File: src/rtl/disp_pkg.sv
// Shared constants for the multiplexed distance display: active-low segment
// patterns (bit 0 = a, bit 6 = g), FSM state types and small helpers.
package disp_pkg;

    localparam logic [6:0] SEG_0     = 7'b1000000;
    localparam logic [6:0] SEG_1     = 7'b1111001;
    localparam logic [6:0] SEG_2     = 7'b0100100;
    localparam logic [6:0] SEG_3     = 7'b0110000;
    localparam logic [6:0] SEG_4     = 7'b0011001;
    localparam logic [6:0] SEG_5     = 7'b0010010;
    localparam logic [6:0] SEG_6     = 7'b0000010;
    localparam logic [6:0] SEG_7     = 7'b1111000;
    localparam logic [6:0] SEG_8     = 7'b0000000;
    localparam logic [6:0] SEG_9     = 7'b0010000;
    localparam logic [6:0] SEG_BLANK = 7'b1111111;
    localparam logic [6:0] SEG_DASH  = 7'b0111111;

    typedef enum logic {
        SCAN_IDLE,
        SCAN_RUN
    } scan_state_t;

    typedef enum logic [1:0] {
        CONV_IDLE,
        CONV_SHIFT,
        CONV_DONE
    } conv_state_t;

    function automatic logic [6:0] seg_digit(input logic [3:0] d);
        case (d)
            4'd0:    return SEG_0;
            4'd1:    return SEG_1;
            4'd2:    return SEG_2;
            4'd3:    return SEG_3;
            4'd4:    return SEG_4;
            4'd5:    return SEG_5;
            4'd6:    return SEG_6;
            4'd7:    return SEG_7;
            4'd8:    return SEG_8;
            4'd9:    return SEG_9;
            default: return SEG_BLANK;
        endcase
    endfunction

    function automatic logic [63:0] pow10(input int n);
        logic [63:0] r;
        r = 64'd1;
        for (int i = 0; i < n; i++) r = r * 64'd10;
        return r;
    endfunction

endpackage

File: src/rtl/bin2bcd_seq.sv
// Sequential shift-add-3 binary to BCD converter, one bit per clock.
// Only the low NUM_DIGITS digits are kept; overflow is judged on the binary value.
//   state      | meaning
//   CONV_IDLE  | waiting for start
//   CONV_SHIFT | DATA_W shift-add-3 iterations, busy high
//   CONV_DONE  | commit cycle, done high, busy low, new start accepted
module bin2bcd_seq
    import disp_pkg::*;
#(
    parameter int DATA_W     = 33,
    parameter int NUM_DIGITS = 6
) (
    input  logic                    clk,
    input  logic                    rst,
    input  logic                    start,
    input  logic [DATA_W-1:0]       bin,
    output logic                    busy,
    output logic                    done,
    output logic [DATA_W-1:0]       value,
    output logic [NUM_DIGITS*4-1:0] bcd
);
    localparam int BW    = NUM_DIGITS * 4;
    localparam int CNT_W = $clog2(DATA_W + 1);

    conv_state_t       state;
    logic [DATA_W-1:0] shreg;
    logic [CNT_W-1:0]  cnt;
    logic [BW-1:0]     adj;

    always_comb begin
        adj = bcd;
        for (int i = 0; i < NUM_DIGITS; i++) begin
            if (bcd[4*i +: 4] >= 4'd5) adj[4*i +: 4] = bcd[4*i +: 4] + 4'd3;
        end
    end

    always_ff @(posedge clk) begin
        if (rst) begin
            state <= CONV_IDLE;
            busy  <= 1'b0;
            done  <= 1'b0;
            cnt   <= '0;
            shreg <= '0;
            value <= '0;
            bcd   <= '0;
        end else begin
            done <= 1'b0;
            case (state)
                CONV_SHIFT: begin
                    bcd   <= {adj[BW-2:0], shreg[DATA_W-1]};
                    shreg <= shreg << 1;
                    if (cnt == '0) begin
                        state <= CONV_DONE;
                        busy  <= 1'b0;
                        done  <= 1'b1;
                    end else begin
                        cnt <= cnt - 1'b1;
                    end
                end
                default: begin
                    // The top samples bcd/value at this same edge, before they reload.
                    if (start) begin
                        value <= bin;
                        shreg <= bin;
                        bcd   <= '0;
                        cnt   <= CNT_W'(DATA_W - 1);
                        busy  <= 1'b1;
                        state <= CONV_SHIFT;
                    end else begin
                        state <= CONV_IDLE;
                    end
                end
            endcase
        end
    end

endmodule

File: src/rtl/distance_display_mux.sv
// Distance display: converts a binary value to BCD, scans it over multiplexed
// 7-segment digits and drives an alarm LED and a hysteretic servo output.
//   state     | meaning
//   SCAN_IDLE | just out of reset, refresh counter held at 0 on digit 0
//   SCAN_RUN  | refresh counter running, digit index advances on terminal count
module distance_display_mux
    import disp_pkg::*;
#(
    parameter int NUM_DIGITS  = 6,
    parameter int DATA_W      = 33,
    parameter int REFRESH_DIV = 50000,
    parameter int BLANK_LZ    = 1,
    parameter int CLOSE_TH    = 10,
    parameter int HYST        = 2,
    parameter int ALARM_MIN   = 100,
    parameter int ALARM_MAX   = 199
) (
    input  logic                  clk,
    input  logic                  rst,
    input  logic [DATA_W-1:0]     distance,
    input  logic                  distance_valid,
    output logic                  busy,
    output logic [6:0]            sseg,
    output logic [NUM_DIGITS-1:0] anodos,
    output logic                  led,
    output logic                  outservo
);
    localparam int BW    = NUM_DIGITS * 4;
    localparam int IDX_W = (NUM_DIGITS > 1) ? $clog2(NUM_DIGITS) : 1;
    localparam int RC_W  = (REFRESH_DIV > 1) ? $clog2(REFRESH_DIV) : 1;
    localparam logic [63:0] LIMIT    = pow10(NUM_DIGITS);
    localparam logic [63:0] CLOSE_LO = 64'(CLOSE_TH);
    localparam logic [63:0] OPEN_HI  = 64'(CLOSE_TH + HYST);
    localparam logic [63:0] A_MIN    = 64'(ALARM_MIN);
    localparam logic [63:0] A_MAX    = 64'(ALARM_MAX);

    logic              conv_done;
    logic [DATA_W-1:0] conv_value;
    logic [BW-1:0]     conv_bcd;

    bin2bcd_seq #(
        .DATA_W     (DATA_W),
        .NUM_DIGITS (NUM_DIGITS)
    ) u_conv (
        .clk   (clk),
        .rst   (rst),
        .start (distance_valid & ~busy),
        .bin   (distance),
        .busy  (busy),
        .done  (conv_done),
        .value (conv_value),
        .bcd   (conv_bcd)
    );

    scan_state_t           scan_state;
    logic [RC_W-1:0]       rcnt;
    logic [IDX_W-1:0]      idx, idx_nxt;
    logic [BW-1:0]         digits, digits_nxt;
    logic                  ovf, ovf_nxt, new_ovf, rc_tc, all_zero, blank_cur;
    logic [63:0]           value_ext;
    logic [NUM_DIGITS-1:0] blank, sel_nxt;
    logic [3:0]            cur;
    logic [6:0]            seg_nxt;

    assign value_ext = 64'(conv_value);
    assign new_ovf   = value_ext >= LIMIT;
    assign rc_tc     = (scan_state == SCAN_RUN) && (rcnt == RC_W'(REFRESH_DIV - 1));

    // Outputs are registered from next-state values so digits, sseg and anodos
    // all change on the same edge, including the commit edge.
    always_comb begin
        digits_nxt = conv_done ? conv_bcd : digits;
        ovf_nxt    = conv_done ? new_ovf : ovf;
        idx_nxt    = idx;
        if (rc_tc) idx_nxt = (idx == IDX_W'(NUM_DIGITS - 1)) ? '0 : idx + 1'b1;
        sel_nxt    = NUM_DIGITS'(1) << idx_nxt;
        all_zero   = 1'b1;
        blank      = '0;
        for (int i = NUM_DIGITS - 1; i >= 0; i--) begin
            all_zero = all_zero && (digits_nxt[4*i +: 4] == 4'd0);
            blank[i] = all_zero && (i != 0) && (BLANK_LZ != 0);
        end
        blank_cur = |(blank & sel_nxt);
        cur       = 4'(digits_nxt >> (4 * int'(idx_nxt)));
        if (ovf_nxt)        seg_nxt = SEG_DASH;
        else if (blank_cur) seg_nxt = SEG_BLANK;
        else                seg_nxt = seg_digit(cur);
    end

    always_ff @(posedge clk) begin
        if (rst) begin
            scan_state <= SCAN_IDLE;
            rcnt       <= '0;
            idx        <= '0;
            digits     <= '0;
            ovf        <= 1'b0;
            sseg       <= SEG_BLANK;
            anodos     <= '1;
            led        <= 1'b1;
            outservo   <= 1'b1;
        end else begin
            scan_state <= SCAN_RUN;
            if (scan_state == SCAN_RUN) rcnt <= rc_tc ? '0 : rcnt + 1'b1;
            idx    <= idx_nxt;
            sseg   <= seg_nxt;
            anodos <= ~sel_nxt;
            if (conv_done) begin
                digits <= conv_bcd;
                ovf    <= new_ovf;
                led    <= ~(!new_ovf && value_ext >= A_MIN && value_ext <= A_MAX);
                if (new_ovf)                outservo <= 1'b1;
                else if (value_ext < CLOSE_LO) outservo <= 1'b0;
                else if (value_ext >= OPEN_HI) outservo <= 1'b1;
            end
        end
    end

endmodule

File: config.mk
export PLATFORM = asap7
export DESIGN_NAME = distance_display_mux
export DESIGN_NICKNAME = d
export VERILOG_FILES = /design/src/rtl/disp_pkg.sv /design/src/rtl/bin2bcd_seq.sv /design/src/rtl/distance_display_mux.sv
export SDC_FILE = /design/constraint.sdc
export NUM_CORES = 1
export LEC_CHECK = 0
export BUFFER_PORTS_ARGS = -buffer_cell BUFx3_ASAP7_75t_R
export CORE_UTILIZATION = 55
export CORNER = BC
export DETAILED_ROUTE_END_ITERATION = 12
export HOLD_SLACK_MARGIN = 6.0
export PLACE_DENSITY = 0.78
export SETUP_SLACK_MARGIN = 2.0
export SYNTH_ARGS = -nofsm -noshare
export SYNTH_HDL_FRONTEND = slang
export SYNTH_SLANG_ARGS = --single-unit
File: constraint.sdc
# times in ps, capacitances in fF
create_clock -name clk -period 290 [get_ports clk]
set_input_delay 58 -clock clk [delete_from_list [all_inputs] [get_ports clk]]
set_output_delay 58 -clock clk [all_outputs]
set_load 0.5 [all_outputs]
== After elaboration in Yosys (flattened, before gate mapping) ==
Memory sizes are Yosys's and may differ from the RTL's.
Index checks and enable logic that the tools add are counted.

* Output and inout port bits: 16
* Register bits: 160
* Logic and storage cells: 107
* Memories: 1
* Memory bits (read-only): 112

{| class="wikitable"
|+ Memories
! name !! depth !! width !! rd ports !! clocked after memory_dff !! wr ports !! line !! text
|-
| (no name shown) || 16 || 7 || 1 || 0 || 0 || disp_pkg.sv:30 || <nowiki>case (d)</nowiki>
|}

* Equality and inequality tests: 5
* $add $sub $neg: 9
* Reductions and logical operators: 24
* $lt $le $gt $ge: 11
* Bitwise logic cells: 6
* Shift-type cells: 2
* Multiplexer cells: 31

{| class="wikitable"
|+ Operators by type and width
! cell !! count
|-
| 24-bit 2-to-1 mux || 3
|-
| 33-bit 2-to-1 mux || 2
|-
| 33-bit by 20-bit greater-or-equal comparator with 1-bit output (second input constant) || 1
|-
| 33-bit by 4-bit greater-or-equal comparator with 1-bit output (second input constant) || 1
|-
| 33-bit by 7-bit greater-or-equal comparator with 1-bit output (second input constant) || 1
|-
| 33-bit by 8-bit less-or-equal comparator with 1-bit output (second input constant) || 1
|-
| 33-bit by 4-bit < comparator with 1-bit output (second input constant) || 1
|-
| 4-bit by 3-bit greater-or-equal comparator with 1-bit output (second input constant) || 6
|-
| 24-bit by 5-bit >> shifter with 4-bit output || 1
|-
| 4-bit by 2-bit adder with 4-bit output (second input constant) || 5
|-
| 4-bit zero test || 5
|-
| 4-bit 2-to-1 mux || 5
|-
| 6-bit 2-to-1 mux || 3
|-
| 16-bit by 1-bit adder with 16-bit output (second input constant) || 1
|-
| 16-bit == test (second input constant) || 1
|-
| 16-bit 2-to-1 mux || 1
|-
| 7-bit 2-to-1 mux || 2
|-
| 1-bit 2-to-1 mux || 10
|-
| 3-bit 2-to-1 mux || 3
|-
| 2-bit AND reduction || 4
|-
| 8-bit OR reduction || 1
|-
| 1-bit logical AND || 7
|-
| 6-bit AND || 1
|-
| 6-bit zero test || 1
|-
| 17 further kinds || 21
|}

== Longest topological paths before layout ==
Gate-level depths: netlist of the first run.

* Depth in word-level cells: 10
* Gate-level depth with buffers: 13

== Modules after synthesis ==
Synthesis of the first run repeated with hierarchy kept, for this count alone.

* Cells, all modules: 954
* Area total of the unflattened synthesis: 121.393 µm²

{| class="wikitable"
|+ Modules (own cells, without submodules)
! module !! instances !! cells an instance !! area each (µm²) !! seq. area each (µm²)
|-
| bin2bcd_seq || 1 || 557 || 71.384 || 29.160
|-
| distance_display_mux || 1 || 397 || 50.009 || 17.496
|}

== Worst setup path before layout of the first run ==
No wires, ideal clock.

* Path type: reg-to-reg
* Start point: register rcnt[3]
* End point: register sseg[3]
* Setup slack: -6.2 ps
* Cell stages (with the launch flop): 13
* Period minus slack after synthesis: 296.2 ps
* Library setup time: 15.0 ps
* Arrival: 281.2 ps
* Cell sequence: DFFHQNx1 OR4x1 OR2x2 OR4x2 OA21x2 BUFx12f BUFx12f NOR2x1 AO21x1 AOI221x1 INVx2 AO221x1 AO21x2

* Word-level cells in the longest chain between the ends: 6
* Elaborated cells on any way between the ends: 8

{| class="wikitable"
|+ RTL lines
! element !! line !! text
|-
| start: declaration || distance_display_mux.sv:56 || <nowiki>logic [RC_W-1:0] rcnt;</nowiki>
|-
| start signal: assignment || distance_display_mux.sv:103 || <nowiki>if (scan_state == SCAN_RUN) rcnt <= rc_tc ? '0 : rcnt + 1'b1;</nowiki>
|-
| 16-bit == test * || distance_display_mux.sv:67 || <nowiki>assign rc_tc = (scan_state == SCAN_RUN) && (rcnt == RC_W'(REFRESH_DIV - 1));</nowiki>
|-
| 1-bit logical AND * || distance_display_mux.sv:67 ||
|-
| 3-bit 2-to-1 mux * || distance_display_mux.sv:75 || <nowiki>if (rc_tc) idx_nxt = (idx == IDX_W'(NUM_DIGITS - 1)) ? '0 : idx + 1'b1;</nowiki>
|-
| branches (longest 3 deep; another with memory read 16 x 7 bit) || -- ||
|-
| end signal: assignment || distance_display_mux.sv:105 || <nowiki>sseg <= seg_nxt;</nowiki>
|-
| end: declaration || distance_display_mux.sv:23 || <nowiki>output logic [6:0] sseg,</nowiki>
|}

Mark *: on every way between the ends.
A chain may end at the register's enable or synchronous reset.

== Worst setup path after layout of the first run ==
* Start point: register rcnt[3]
* End point: register sseg[4]

The elaborated chain is that of the path after synthesis.

==> impl_metrics.csv, run 1 <==
group,metric,value,unit
drt,dr.pass1.iters,4,
synth,syn_nets,913,
placement,dpl.hpwl,1340,µm
clock_network,cts_tree,"built",
sta,layout_setup_ws,-3.72,ps
run_status,status,"finished, violations left",
sta,finalHoldViolCount,0,
layout,syn2layout_area_growth,14.0,%
floorplan,design.core.area,206,µm²
worst_setup_path,slowest_stage,"OR4x2",
sta,max-slew-margin-rel,49.5,%
synth,yosys_warnings,1,
worst_setup_path,crit_top_cell,"OR2x2",
worst_setup_path,cp_slowest_stage_delay,40,ps
clock_network,cts.sinks,159,
sta,rsz0062_at_grt,"true",
drt,routedWlPerCell,1.80,µm
layout,postLayoutCoreUtil,63.4,%
placement,globalplace.congestion,0.592,
drt,route.detailed.drc,0,
worst_setup_path,critical_path_class,"reg -> reg",
placement,dpl-instance-area,123,µm²
sta,tightestPinTransition,162,ps
power,switching_share,30.2,%
power,p_comb_share,28.6,%
floorplan,rows,53,
clock_network,path_clk_slew,14,ps
clock_network,insertion_delay,63,ps
layout,final_area,130,µm²
synth,synth.avg_cell_area,0.130,µm²
sta,fmax,3.40,GHz
grt,grt_max_degree,74,
synth,ys_seq_area_share,40.6,%
drt,viasPerCell,7.25,
sta,setup_tns,-6.57,ps
floorplan,num_io_pins,52,
sta,fin_crit_sh,101,%
worst_setup_path,cp-start-kind,"register",
sta,skew,4.67,ps
floorplan,die_x,16.4,µm
sta,slew_violations,0,
grt,grt_pass1_vias,7350,
synth,syn_inst,877,
worst_setup_path,setup.worst_path.end_class,"register",
layout,final_cell_mix,"159 x DFFHQNx1, 111 x BUFx3, 93 x NAND2x1, 77 x OA211x2",
power,finalPower,2.70,mW
clock_network,cts_hold_buffers,0,
layout,fillCellCount,1070,
power,power.switching,0.815,mW
drt,drt-initial-drc-count,201,
min_path,hold_class,"in -> reg",
sta,min_period,294,ps
grt,grt-ovfl-total,0,
drt,wirelength,1930,µm
run,drv_cap,0,
sta,whs,12.5,ps
drt,drtAntennaViolNets,0,
synth,synth_ff_type,"DFFHQNx1",
layout,drive_gt1_share,42.1,%
layout,final_nets,988,
power,power_density,20700,mW/mm²
worst_setup_path,worstPathRequired,349,ps
worst_setup_path,critPathArrivalTime,353,ps
placement,io_buffers,51,
grt,track_usage,9.07,%
synth,synth_area,114,µm²
clock_network,cts.path.max_buffers,2,
synth,synth_cell_type_count,35,
power,ir_worst_vdd,6.75,mV
synth,async_flop_share,0,%
clock_network,cts_inserted_buffers,17,
grt,grt_pass1_wl,3250,µm
layout,antennaDiodeCount,0,
power,leakage,88.6,nW
power,intPower,1.88,mW
run_status,violations,"negative setup slack",
clock_network,clockRootBuffer,"BUFx4",
drt,vias,7768,
synth,synth-seq-cells,159,
floorplan,fp.dieH,16.4,µm
floorplan,fp.dieArea,269,µm²
power,p_seq_share,40.4,%
clock_network,cts_htree_levels,4,
layout,final_common_cell,"DFFHQNx1",
worst_setup_path,r2r_cells,11,
sta,finalSetupViolCount,3,
worst_setup_path,cp_max_fo,5,
min_path,hold_depth,2,
worst_setup_path,path_cells,"OR4x1, OR2x2, OR4x2, BUFx3, AO21x1, AND2x2, OA21x2, AO221x2, OR2x2, AO21x2, OR3x2",
floorplan,floorplan.initialDensity,55.6,%
power,power_frac_clock,31.0,%
==> per-layer routing <==
metal | vias to the layer above | routed length [µm] | track usage (%)
M2 | 4227 | 785 | 20.8
M3 | 320 | 964 | 18.6
M7 | - | 0 | 0
M6 | 0 | 0 | 0
M4 | 44 | 143 | 2.66
M5 | 0 | 35 | 1.99
M1 | 3177 | - | -
==> path summary, 6_finish.rpt <==
check	start	end	slack (ps)
worst max-delay path	rcnt[3]	sseg[4]	-4
worst min-delay path	rst	rcnt[15]	12
worst max register to register	rcnt[3]	sseg[4]	-4
worst min register to register	u_conv.shreg[22]	u_conv.shreg[23]	42
==> registers in the layout (all words and copies together), names as in the netlist <==
name / cells
u_conv.shreg: 33
u_conv.cnt: 6
u_conv.bcd: 24
u_conv.done: 1
digits: 24
anodos: 6
outservo: 1
rcnt: 16
u_conv.state: 2
led: 1
sseg: 7
idx: 3
ovf: 1
u_conv.value: 32
scan_state: 1
u_conv.busy: 1
==> synth_stat cells (2+ instances only) <==
library cell,number,area share [%]
OR3x1,26,2.0
OAI21x1,12,1.2
XOR2x2,3,0.42
AOI21x1,20,2.0
NOR2x1,68,5.2
AND4x1,16,1.4
NAND2x1,95,7.3
AOI211x1,3,0.46
BUFx2,59,3.8
AND2x2,67,5.1
INVx1,50,1.9
OR4x1,10,0.89
OA211x2,77,7.9
BUFx4f,3,0.31
OR5x1,3,0.31
OA21x2,60,5.4
BUFx12f,2,0.46
OR2x2,15,1.1
OR3x2,2,0.18
XNOR2x2,10,1.4
AO21x1,48,3.7
AND2x4,2,0.26
DFFHQNx1,159,41
OAI22x1,14,1.8
AO221x1,5,0.64
AO21x2,5,0.45
AND3x1,28,2.1
AOI221x1,2,0.36
AND5x1,7,0.71
==> power by group through the flow <==
stage	sequential, mW	clock, mW	combinational (mW)
2_1_floorplan	1.11	0	0.665
5_1_grt	1.10	0.867	0.807
4_1_cts	1.09	0.841	0.766
3_5_place_dp	1.12	0	0.762
3_3_place_gp	1.12	0	0.759
6_report	1.09	0.835	0.772
==> timing repair <==
| action | in CTS | in global routing |
|---|---|---|
| hold endpoints to repair | 0 | 0 |
| gates resized for setup | 2 | 6 |
| pin swaps | 2 | 6 |
| endpoints found under the setup margin | 7 | 7 |
| cloned | 1 | 0 |
| setup buffers | 4 | 2 |
==> critical path, delay by kind of cell, from the launching register on <==
kind                   cells  cell delay, ps
AO/OA/AOI/OAI              4              79
AND/OR/NAND/NOR            6             152
flip-flops                 1              38
buffers and inverters      1              18
==> kinds of logic after synthesis <==
group | share of synthesized area, %
AOI/OAI and AO/OA | 24.1
DFF | 40.6
buffers and inverters | 6.70
xor gates and xnor gates | 1.83
and+or+nand+nor | 26.8
==> through the flow <==
stage | instances | worst slack [ps]
finish | 1071 | -3.72
global placement | 1032 | -4.95
CTS | 1069 | -0.180
floorplan | 877 | -3.48
global route | 1071 | -10.8
detailed placement | 1032 | -9.72
==> area by class of cell <==
cell class	count	area, µm²	area share [%]
inverters	51	2.26	1.73
clock inverters	12	2.39	1.84
well taps	106	3.09	2.37
flip-flops and latches	159	46.4	35.6
repair buffers	121	11.2	8.57
clock buffers	20	4.32	3.31
multi-input cells	602	60.7	46.6
No activity file was read; power rests on OpenSTA's default activity.
==> run 2, diff against run 1 <==
--- a/config.mk
+++ b/config.mk
@@ -11,7 +11,7 @@
 export DETAILED_ROUTE_END_ITERATION = 12
 export HOLD_SLACK_MARGIN = 6.0
 export PLACE_DENSITY = 0.78
-export SETUP_SLACK_MARGIN = 2.0
+export RECOVER_POWER = 25
 export SYNTH_ARGS = -nofsm -noshare
 export SYNTH_HDL_FRONTEND = slang
 export SYNTH_SLANG_ARGS = --single-unit
==> impl_metrics.csv, run 2 (synthesis results as in run 1) <==
group,metric,value,unit
clock_network,cts_inserted_buffers,17,
worst_setup_path,cp_max_fo,5,
drt,wirelength,1930,µm
drt,drtAntennaViolNets,0,
floorplan,die_x,16.4,µm
worst_setup_path,crit_family,"simple AND/OR/NAND/NOR gates",
power,power_density,20700,mW/mm²
power,ir_worst_vdd,6.71,mV
sta,layout_setup_ws,-3.70,ps
layout,drive_gt1_share,41.8,%
min_path,hold_class,"in -> reg",
power,leakage,88.3,nW
grt,grt_max_degree,74,
floorplan,num_io_pins,52,
clock_network,cts_htree_levels,4,
drt,viasPerCell,7.26,
grt,grt_pass1_vias,7350,
drt,routed-wl-m3,965,µm
worst_setup_path,setup.worst_path.end_class,"register",
placement,io_buffers,51,
layout,largest_reg_flops,33,
layout,final_nets,988,
layout,final_common_cell,"DFFHQNx1",
worst_setup_path,path_cells,"OR4x1, OR2x2, OR4x2, BUFx3, AO21x1, AND2x2, OA21x2, AO221x2, OR2x2, AO21x2, OR3x2",
sta,rsz0062_at_grt,"true",
sta,max-slew-margin-rel,51.1,%
run_status,status,"finished, violations left",
sta,fin_crit_sh,101,%
drt,vias,7773,
clock_network,cts_tree,"built",
grt,track_usage,9.07,%
worst_setup_path,slowest_stage,"OR4x2",
sta,slew_violations,0,
layout,finalNonFillerCells,1071,
placement,dpl.hpwl,1340,µm
sta,tightestPinTransition,156,ps
sta,finalSetupViolCount,3,
drt,dr_wl_m4,146,µm
grt,grt-ovfl-total,0,
run_status,violations,"negative setup slack",
clock_network,insertion_delay,63,ps
worst_setup_path,cp_slowest_stage_delay,40,ps
layout,reg.largest.list,"u_conv.shreg (33), u_conv.value (32)",
worst_setup_path,critical_path_buf_inv_count,1,
worst_setup_path,critPathArrivalTime,353,ps
drt,routedWlPerCell,1.80,µm
worst_setup_path,cp-start-kind,"register",
clock_network,clockRootBuffer,"BUFx4",
layout,regMostFlops,"u_conv.shreg",
floorplan,fp.dieH,16.4,µm
layout,syn2layout_area_growth,13.9,%
drt,dr.pass1.iters,4,
drt,route.detailed.drc,0,
grt,grt_pass1_wl,3250,µm
drt,wl_m2,781,µm
sta,min_period,294,ps
sta,finalHoldViolCount,0,
floorplan,design.core.area,206,µm²
layout,fillCellCount,1075,
floorplan,floorplan.initialDensity,55.6,%
floorplan,rows,53,
run,drv_cap,0,
sta,skew,4.79,ps
clock_network,cts.path.max_buffers,2,
worst_setup_path,crit_top_cell,"OR2x2",
placement,globalplace.congestion,0.592,
layout,antennaDiodeCount,0,
floorplan,fp.dieArea,269,µm²
placement,numPlacedInstances,1032,
layout,final_cell_mix,"159 x DFFHQNx1, 108 x BUFx3, 94 x NAND2x1, 77 x OA211x2",
worst_setup_path,worstPathRequired,349,ps
clock_network,cts.sinks,159,
clock_network,path_clk_slew,14,ps
drt,drt-initial-drc-count,221,
placement,pre_cts_ws,-9.72,ps
sta,fmax,3.40,GHz
worst_setup_path,critical_path_class,"reg -> reg",
## run 2: what timing repair did
action	in CTS	in global routing
hold buffers	0	0
setup endpoints to repair	6	7
pin swaps	2	6
gates cloned	1	0
resized for setup	1	7
setup buffers	4	2
## run 2: path summary, 6_finish.rpt
kind | start | end | slack [ps] | depth (start not counted)
worst max-delay path | rcnt[3] | sseg[4] | -4 | 11
worst min register to register | u_conv.shreg[22] | u_conv.shreg[23] | 42 | 1
worst min-delay path | rst | rcnt[15] | 12 | 2
worst max register to register | rcnt[3] | sseg[4] | -4 | 11
## run 2: cell type report
cell class	instances	area [µm²]	share of cell area (%)
clock buffers	20	4.32	3.32
clock inverters	12	2.39	1.84
inverters	51	2.26	1.74
multi-input cells	602	60.6	46.6
flip-flops and latches	159	46.4	35.6
well taps	106	3.09	2.38
repair buffers	121	11.1	8.55
## run 2: power by group
part | switching, mW | internal [mW]
clock | 0.377 | 0.458
combinational | 0.360 | 0.411
sequential | 0.0762 | 1.01
total | 0.813 | 1.88
## run 2: through the flow
step	instance area [µm²]	TNS, ps	power [mW]	utilization, %	hold WS (ps)
detailed placement	123	-33.5	1.88	59.7	40.6
global placement	123	-13.1	1.87	59.7	39.4
global route	130	-44.8	2.77	63.3	9.43
floorplan	114	-6.06	1.77	-	38.2
CTS	130	-0.180	2.70	63.2	10.3
finish	130	-6.98	2.69	63.3	12.5
## run 2: per-layer routing
layer / global-route usage [%] / vias up / share of wire, %
M7: 0 / - / 0
M6: 0 / 0 / 0
M5: 1.99 / 0 / 1.8
M4: 2.66 / 44 / 7.6
M3: 18.6 / 323 / 50
M2: 20.8 / 4229 / 41
M1: - / 3177 / -
## run 2: worst reg2reg max path: cells and delay by family (launching register included)
kind / cells / stage delay (ps)
AOI/OAI and AO/OA: 4 / 80
buffers and inverters: 1 / 19
DFF: 1 / 38
and+or+nand+nor: 6 / 153
==> run 3, diff against run 2 <==
==> constraint.sdc (replaced) <==
# times in ps, capacitances in fF
create_clock -name clk -period 290 [get_ports clk]
set_input_delay 0 -clock clk [delete_from_list [all_inputs] [get_ports clk]]
set_output_delay 0 -clock clk [all_outputs]
set_load 0.5 [all_outputs]
==> impl_metrics.csv, run 3 (synthesis results as in run 1) <==
group,metric,value,unit
run_status,status,"finished, violations left",
run_status,violations,"negative setup slack",
drt,wirelength,2260,µm
drt,dr.pass1.iters,4,
placement,globalplace.congestion,0.576,
worst_setup_path,cp-start-kind,"register",
placement,io_buffers,51,
sta,fin_crit_sh,101,%
clock_network,cts_inserted_buffers,17,
drt,vias,8703,
layout,final_cell_mix,"201 x BUFx2, 159 x DFFHQNx1, 93 x NAND2x1, 89 x BUFx3, 77 x OA211x2",
sta,whs,12.2,ps
layout,final_common_cell,"BUFx2",
drt,dr_wl_m4,159,µm
power,leakage,94.9,nW
clock_network,cts_htree_levels,4,
sta,slew_violations,0,
power,ir_worst_vdd,7.68,mV
sta,rsz0062_at_grt,"true",
floorplan,floorplan.initialDensity,55.6,%
layout,final_area,141,µm²
sta,finalHoldViolCount,0,
layout,antennaDiodeCount,0,
layout,largest_reg_flops,33,
min_path,hold_class,"in -> reg",
layout,drive_gt1_share,50.7,%
floorplan,num_io_pins,52,
worst_setup_path,critPathArrivalTime,351,ps
layout,reg.largest.list,"u_conv.shreg (33), u_conv.value (32)",
drt,drtAntennaViolNets,0,
power,power_density,19400,mW/mm²
sta,fmax,3.42,GHz
worst_setup_path,worstPathRequired,348,ps
drt,routedWlPerCell,1.81,µm
placement,dpl-instance-area,122,µm²
clock_network,insertion_delay,63,ps
sta,layout_setup_ws,-2.11,ps
layout,syn2layout_area_growth,23.7,%
layout,regMostFlops,"u_conv.shreg",
floorplan,fp.dieH,16.4,µm
placement,pre_cts_ws,-6.40,ps
sta,finalSetupViolCount,3,
grt,grt-ovfl-total,0,
grt,grt_pass1_vias,8096,
clock_network,cts.sinks,159,
grt,track_usage,10.5,%
run,drv_cap,0,
grt,grt_pass1_wl,3730,µm
drt,route.detailed.drc,0,
clock_network,path_clk_slew,13,ps
sta,min_period,292,ps
clock_network,clockRootBuffer,"BUFx4",
drt,highest_layer,"M5",
floorplan,fp.dieArea,269,µm²
grt,grt_max_degree,63,
floorplan,rows,53,
sta,max-slew-margin-rel,34.1,%
clock_network,cts_tree,"built",
floorplan,die_x,16.4,µm
drt,viasPerCell,6.98,
placement,dpl.hpwl,1340,µm
sta,tightestPinTransition,211,ps
floorplan,design.core.area,206,µm²
drt,wl_m2,880,µm
worst_setup_path,cp_max_fo,8,
drt,routed-wl-m3,1180,µm
worst_setup_path,setup.worst_path.end_class,"register",
sta,skew,4.25,ps
drt,drt-initial-drc-count,180,
worst_setup_path,critical_path_class,"reg -> reg",
clock_network,cts.path.max_buffers,2,
layout,final_nets,1164,
[run 3: cell count changes in the layout (fill, tap and decap cells not counted), moves of 2 or more]
cell          delta
BUFx2          +197
BUFx3           -19
INVx5            +5
CKINVDCx5p33     -3
BUFx6f           -2
INVx6            -2
[run 3: area by class of cell]
cell class,instances,area (µm²)
Fill cell,951,64.3
Tap cell,106,3.09
Inverter,51,2.26
Multi-Input combinational cell,601,60.4
Timing Repair Buffer,298,23.6
Clock buffer,19,4.04
Clock inverter,12,1.43
Sequential cell,159,46.4
[run 3: critical path: stages (launching register included)]
cell and delay (ps):
DFFHQNx1 39, OR4x1 32, OR2x2 21, OR4x2 38
OA21x2 26, AND2x2 20, OA21x2 16, AO221x2 32
OR2x2 21, AO21x2 19, OR3x2 23
[run 3: worst paths after layout]
kind	from	endpoint	slack, ps	cells after the start
worst max-delay path	rcnt[3]	sseg[4]	-2	10
worst min-delay path	rst	scan_state	12	4
worst max register to register	rcnt[3]	sseg[4]	-2	10
worst min register to register	led	led	45	2
[run 3: through the flow]
stage	total power, mW	utilization (%)	setup TNS, ps	cells
2_1_floorplan	1.77	-	-6.06	877
3_3_place_gp	1.87	59.5	-10.3	1031
3_5_place_dp	1.88	59.5	-17.5	1031
4_1_cts	2.74	68.6	0	1243
5_1_grt	2.81	68.7	-32.6	1246
6_report	2.74	68.7	-5.04	1246
[run 3: what timing repair did]
item,in CTS,in global routing
hold buffers,180,0
setup endpoints to repair,3,6
endpoints found under the hold margin,113,0
pin swaps,0,9
setup buffers,1,3
gates resized for setup,0,5
[run 3: layer usage]
| layer | up-vias | GRT usage, % |
|---|---|---|
| M1 | 3526 | - |
| M6 | 0 | 0 |
| M5 | 0 | 2.34 |
| M7 | - | 0 |
| M4 | 38 | 2.55 |
| M3 | 406 | 22.2 |
| M2 | 4733 | 24.0 |
[run 3: power by group]
part | internal (mW) | total [mW] | switching [mW]
logic | 0.467 | 0.857 | 0.390
clock network | 0.426 | 0.793 | 0.367
registers | 1.01 | 1.09 | 0.0801
total | 1.91 | 2.74 | 0.837
